==> src/rtl/multi_synch_edge_if.sv <==
`default_nettype none
// ============================================================================
// Module      : multi_synch_edge_if
// Description : Channel bus for multi_synch_edge: async inputs, edge mode,
//               missed-clear request, and the debounced level/pulse/missed.
// Revision    : 1.0 - initial release
// ============================================================================
interface multi_synch_edge_if #(
    parameter int WIDTH = 4
);
    logic [WIDTH-1:0] in;
    logic [1:0]       mode;
    logic             clr_missed;
    logic [WIDTH-1:0] level;
    logic [WIDTH-1:0] pulse;
    logic [WIDTH-1:0] missed;

    modport master (
        output in,
        output mode,
        output clr_missed,
        input  level,
        input  pulse,
        input  missed
    );

    modport slave (
        input  in,
        input  mode,
        input  clr_missed,
        output level,
        output pulse,
        output missed
    );
endinterface
`default_nettype wire

==> src/rtl/multi_synch_edge.sv <==
`default_nettype none
// ============================================================================
// Module      : multi_synch_edge
// Description : Per-channel multi-flop synchroniser, debounce filter and
//               programmable-length edge pulse with sticky retrigger flag.
// Revision    : 1.0 - initial release
// ============================================================================
module multi_synch_edge #(
    parameter int WIDTH     = 4,
    parameter int STAGES    = 2,
    parameter int FILTER    = 1,
    parameter int PULSE_LEN = 2
) (
    input  logic              clk,
    input  logic              rst,
    multi_synch_edge_if.slave bus
);
    localparam int c_FC_W = $clog2(FILTER) + 1;
    localparam int c_PC_W = $clog2(PULSE_LEN) + 1;

    localparam logic [c_FC_W-1:0] c_FC_MAX  = c_FC_W'(FILTER - 1);
    localparam logic [c_PC_W-1:0] c_PC_LOAD = c_PC_W'(PULSE_LEN - 1);
    localparam logic [c_FC_W-1:0] c_FC_ONE  = c_FC_W'(1);
    localparam logic [c_PC_W-1:0] c_PC_ONE  = c_PC_W'(1);

    localparam logic [1:0] c_MODE_RISE = 2'b00;
    localparam logic [1:0] c_MODE_FALL = 2'b01;
    localparam logic [1:0] c_MODE_BOTH = 2'b10;

    logic             w_rise_en;
    logic             w_fall_en;
    logic [WIDTH-1:0] w_level;
    logic [WIDTH-1:0] w_pulse;
    logic [WIDTH-1:0] w_missed;

    // Mode is shared by all channels; 2'b11 leaves both enables low.
    assign w_rise_en = (bus.mode == c_MODE_RISE) || (bus.mode == c_MODE_BOTH);
    assign w_fall_en = (bus.mode == c_MODE_FALL) || (bus.mode == c_MODE_BOTH);

    generate
        for (genvar i = 0; i < WIDTH; i++) begin : g_chan
            logic [STAGES-1:0] r_sync;
            logic [c_FC_W-1:0] r_fc;
            logic [c_PC_W-1:0] r_pc;
            logic              r_level;
            logic              r_pulse;
            logic              r_missed;
            logic              w_sy;
            logic              w_upd;
            logic              w_qual;

            assign w_sy   = r_sync[STAGES-1];
            assign w_upd  = (w_sy != r_level) && (r_fc == c_FC_MAX);
            assign w_qual = w_upd && (w_sy ? w_rise_en : w_fall_en);

            always_ff @(posedge clk) begin
                if (rst) begin
                    r_sync   <= '0;
                    r_fc     <= '0;
                    r_pc     <= '0;
                    r_level  <= 1'b0;
                    r_pulse  <= 1'b0;
                    r_missed <= 1'b0;
                end else begin
                    r_sync <= {r_sync[STAGES-2:0], bus.in[i]};

                    if (w_sy == r_level) begin
                        r_fc <= '0;
                    end else if (r_fc == c_FC_MAX) begin
                        r_level <= w_sy;
                        r_fc    <= '0;
                    end else begin
                        r_fc <= r_fc + c_FC_ONE;
                    end

                    // A qualifying edge always (re)loads, so a retrigger on
                    // the final pulse cycle extends without a gap.
                    if (w_qual) begin
                        r_pulse <= 1'b1;
                        r_pc    <= c_PC_LOAD;
                    end else if (r_pulse) begin
                        if (r_pc == '0) begin
                            r_pulse <= 1'b0;
                        end else begin
                            r_pc <= r_pc - c_PC_ONE;
                        end
                    end

                    if (w_qual && r_pulse) begin
                        r_missed <= 1'b1;
                    end else if (bus.clr_missed) begin
                        r_missed <= 1'b0;
                    end
                end
            end

            assign w_level[i]  = r_level;
            assign w_pulse[i]  = r_pulse;
            assign w_missed[i] = r_missed;
        end
    endgenerate

    assign bus.level  = w_level;
    assign bus.pulse  = w_pulse;
    assign bus.missed = w_missed;
endmodule
`default_nettype wire

==> src/flat_wrapper.sv <==
// flat-port wrapper written by rule: the top's interface ports become plain ports
module multi_synch_edge_flat 
#(
    parameter int WIDTH     = 4,
    parameter int STAGES    = 2,
    parameter int FILTER    = 1,
    parameter int PULSE_LEN = 2
)
  (clk, rst, bus_in, bus_mode, bus_clr_missed, bus_level, bus_pulse, bus_missed);
  multi_synch_edge_if #(.WIDTH(WIDTH)) bus_i ();
  input  logic clk;
  input  logic rst;
  input wire logic [$bits(bus_i.in)-1:0] bus_in;
  input wire logic [$bits(bus_i.mode)-1:0] bus_mode;
  input wire logic [$bits(bus_i.clr_missed)-1:0] bus_clr_missed;
  output wire logic [$bits(bus_i.level)-1:0] bus_level;
  output wire logic [$bits(bus_i.pulse)-1:0] bus_pulse;
  output wire logic [$bits(bus_i.missed)-1:0] bus_missed;
  assign bus_i.in = bus_in;
  assign bus_i.mode = bus_mode;
  assign bus_i.clr_missed = bus_clr_missed;
  assign bus_level = bus_i.level;
  assign bus_pulse = bus_i.pulse;
  assign bus_missed = bus_i.missed;
  multi_synch_edge #(.WIDTH(WIDTH), .STAGES(STAGES), .FILTER(FILTER), .PULSE_LEN(PULSE_LEN)) u_core (.clk(clk), .rst(rst), .bus(bus_i));
endmodule
==> config.mk <==
export PLATFORM = ihp-sg13g2
export DESIGN_NAME = multi_synch_edge_flat
export DESIGN_NICKNAME = d
export VERILOG_FILES = /design/src/rtl/multi_synch_edge_if.sv /design/src/rtl/multi_synch_edge.sv /design/src/flat_wrapper.sv
export SDC_FILE = /design/constraint.sdc
export NUM_CORES = 1
export LEC_CHECK = 0
export ABC_AREA = 0
export BUFFER_PORTS_ARGS = -buffer_cell sg13g2_buf_4
export CAP_MARGIN = 30
export CORE_MARGIN = 20
export CORE_UTILIZATION = 59
export CTS_CLUSTER_SIZE = 4
export DETAILED_ROUTE_END_ITERATION = 6
export PLACE_DENSITY = 0.84
export SLEW_MARGIN = 20
export SYNTH_ARGS = -nofsm -noshare
export SYNTH_HDL_FRONTEND = slang
export SYNTH_SLANG_ARGS = --single-unit
==> constraint.sdc <==
create_clock -name clk -period 1.6 [get_ports clk]
set_input_delay 0.08 -clock clk [delete_from_list [all_inputs] [get_ports clk]]
set_output_delay 0.08 -clock clk [all_outputs]
set_load 0.01 [all_outputs]
==> impl_results.md <==
* Status: finished, final reports clean
* Non-Filler Instances at 196
* Diode count at 0
* Yosys reg bits at 32
* DP Area at around 0.0030 mm²
* Cts repair resizes at 0
* Remaining DRCs at 0
* FP Rows at 16
* DP HPWL at just under 3000 µm
* Share of layout cells above drive strength 1 at between 10% and 20%
* Metal2 Wirelength at ~2200 µm
* Detailed Route WL at around 3800 µm
* Fin. max-slew vios at 0
* Leading area contributor after synthesis: dfrbpq_1
* Synthesized area at around 0.0025 mm²
* Max-fanout violation count at 0
* Rel. slew slack at 93.4%
* GRT overflow at 0
* Cell with the most instances after synthesis: dfrbpq_1
* WP data required at between 1.5 and 2 ns
* Min Tclk post-route at between 0.8 and 0.9 ns
* Max-cap violation count at 0
* Worst slew pin tran at 0.167 ns
* GRT Total Usage at under 10%
* Chip width at ~110 µm
* Setup tns final at 0 ns
* Initial Utilization at a little under two thirds
* HP Class: input pin to flop
* Number of global-route vias before repair at around 1,000
* Fin util at approximately 79%
* Htree depth at 3
* Skew-Pair Late Insertion Delay at approximately 0.23 ns
* P&R area growth vs syn at 24.9%
* DR iter-0 viols at 40
* Setup WS post-layout at roughly 0.73 ns
* Final-report setup violation count at 0
* CTS tree: done
* Tapcell count at 0
* Routed wl Metal3 at approximately 1500 µm
* Ys flop type: dfrbpq_1
* Largest net degree at the start of global routing at 9
* Worst EP arrival at 0.98 ns
* Top sig layer: Metal4
* Most frequent cells after synthesis: dfrbpq_1 (32), nor2b_1 (28), a21oi_1 (16), buf_1 (15), nand2b_1 (12)
* First-pass GRT wire length at 6180 µm
* Period utilization at between 50 and 60%
* CTS Root Cell: buf_2
* Antenna Nets Post-Route at 0
* Yosys warnings at 1
* Max clock buf depth at 2
* DR WL Metal4 at roughly 63 µm
* Design area at between 0.003 and 0.004 mm²
* Synth cell types at 15
* Pre-antenna DRT Iters at 4
* Die height at about 110 µm
* Crit Path Max Fanout at 8
* RSZ-0062 raised after global routing: false
* Worst Setup End Kind: flop
* Final hold violation count at 0
* Clock Sinks at 32
* Leak at ~0.072 µW
* Register area share after synthesis at 62.8%
* Clock skew at approximately 0.0086 ns
* Vias at approximately 950
* I/O pin cnt at 21
* Wire length per cell at roughly 19 µm
* Drt via density at 4.86
* Clock slew at reported path FFs at 0.05 ns
* Antenna violations before repair at 0
* Synth top area share at a little over three fifths
* Peak supply drop at about 0.0023 V
* Synthesized netlist cell count at 139
* IO buf count at 20
* Setup WS pre-CTS at roughly 0.79 ns
* Synth top area cells: dfrbpq_1 (63%), nor2b_1 (10%), a21oi_1 (5.8%)
* CTS Buf Count at 9
* Core ar. at 0.00392 mm²
* Critical path class: input pin to flop
* Placed Instances at approximately 180
* Syn Area/Cell at 17.9 µm²
* F_max at 1150 MHz
* Kind of start point of the critical path: input pin
* Power Density at 465 mW/mm²
* Final nets at 207
* Die footprint at roughly 0.011 mm²
* GPL Wtd Cong at roughly 0.50
==> worst max-delay path, cell delays in order <==
cell and delay [ns]:
dlygate4sd3_1 0.35, buf_4 0.10, buf_1 0.15, buf_1 0.21, nor2b_1 0.08
==> final timing paths <==
kind,slack (ns),start,to,cells after the start
setup / recovery,0.73,rst,u_core.g_chan[3].r_sync[1],5
hold / removal,0.14,bus_clr_missed,u_core.g_chan[1].r_missed,4
setup reg to reg,0.80,u_core.g_chan[3].r_level,u_core.g_chan[3].r_pc[0],4
hold reg to reg,0.26,u_core.g_chan[1].r_sync[0],u_core.g_chan[1].r_sync[1],1
==> cell usage in the layout (no fill, tap or decap), types with 5 or more instances in the layout <==
cell,synthesis,layout
dfrbpq_1,32,32
tiehi,1,32
nor2b_1,28,28
buf_4,0,20
a21oi_1,16,16
nand2b_1,12,12
buf_2,0,9
o21ai_1,8,8
inv_1,5,5
dlygate4sd3_1,0,5
==> state kept, by name (all words and copies together) (netlist names) <==
| signal | cells |
|---|---|
| u_core.g_chan.r_pc | 8 |
| u_core.g_chan.r_sync | 8 |
| u_core.g_chan.r_fc | 4 |
| u_core.g_chan.r_level | 4 |
| u_core.g_chan.r_missed | 4 |
| u_core.g_chan.r_pulse | 4 |
==> repair_timing <==
item / in CTS / in global routing
hold endpoints to repair: 6 / 1
hold buffers: 4 / 1
setup buffers: 0 / 0
==> layout make-up <==
class	instances	area (µm²)
sequential	32	1570
fill	150	804
multi-input combinational	85	777
timing repair buffer	29	401
tie	36	261
clock buffer	9	81.6
inverter	5	27.2
==> where the power goes <==
group | total, µW | switching, µW | internal, µW
Clock | 274 | 164 | 110
Sequential | 1110 | 9.11 | 1100
Combinational | 68.8 | 31.1 | 37.7
==> through the flow <==
step                hold slack, ns  total power [µW]
global placement             0.228              1180
global route                 0.114              1490
CTS                       0.000870              1450
detailed placement           0.232              1180
finish                       0.135              1450
floorplan                    0.170              1160
==> per-layer routing <==
metal | vias up | GRT usage, %
Metal4 | 0 | 0
Metal3 | 18 | 8.14
Metal1 | 544 | -
Metal5 | - | 0
Metal2 | 390 | 14.0
==> logic make-up after synthesis <==
group / count (synthesis) / share of synthesized area, %
AND/OR/NAND/NOR: 56 / 20.1
flip-flops: 32 / 62.8
other: 2 / 0.582
XOR/XNOR: 1 / 0.582
buffers and inverters: 20 / 5.45
AO/OA/AOI/OAI: 28 / 10.5
(Power assumes the default switching activity.)
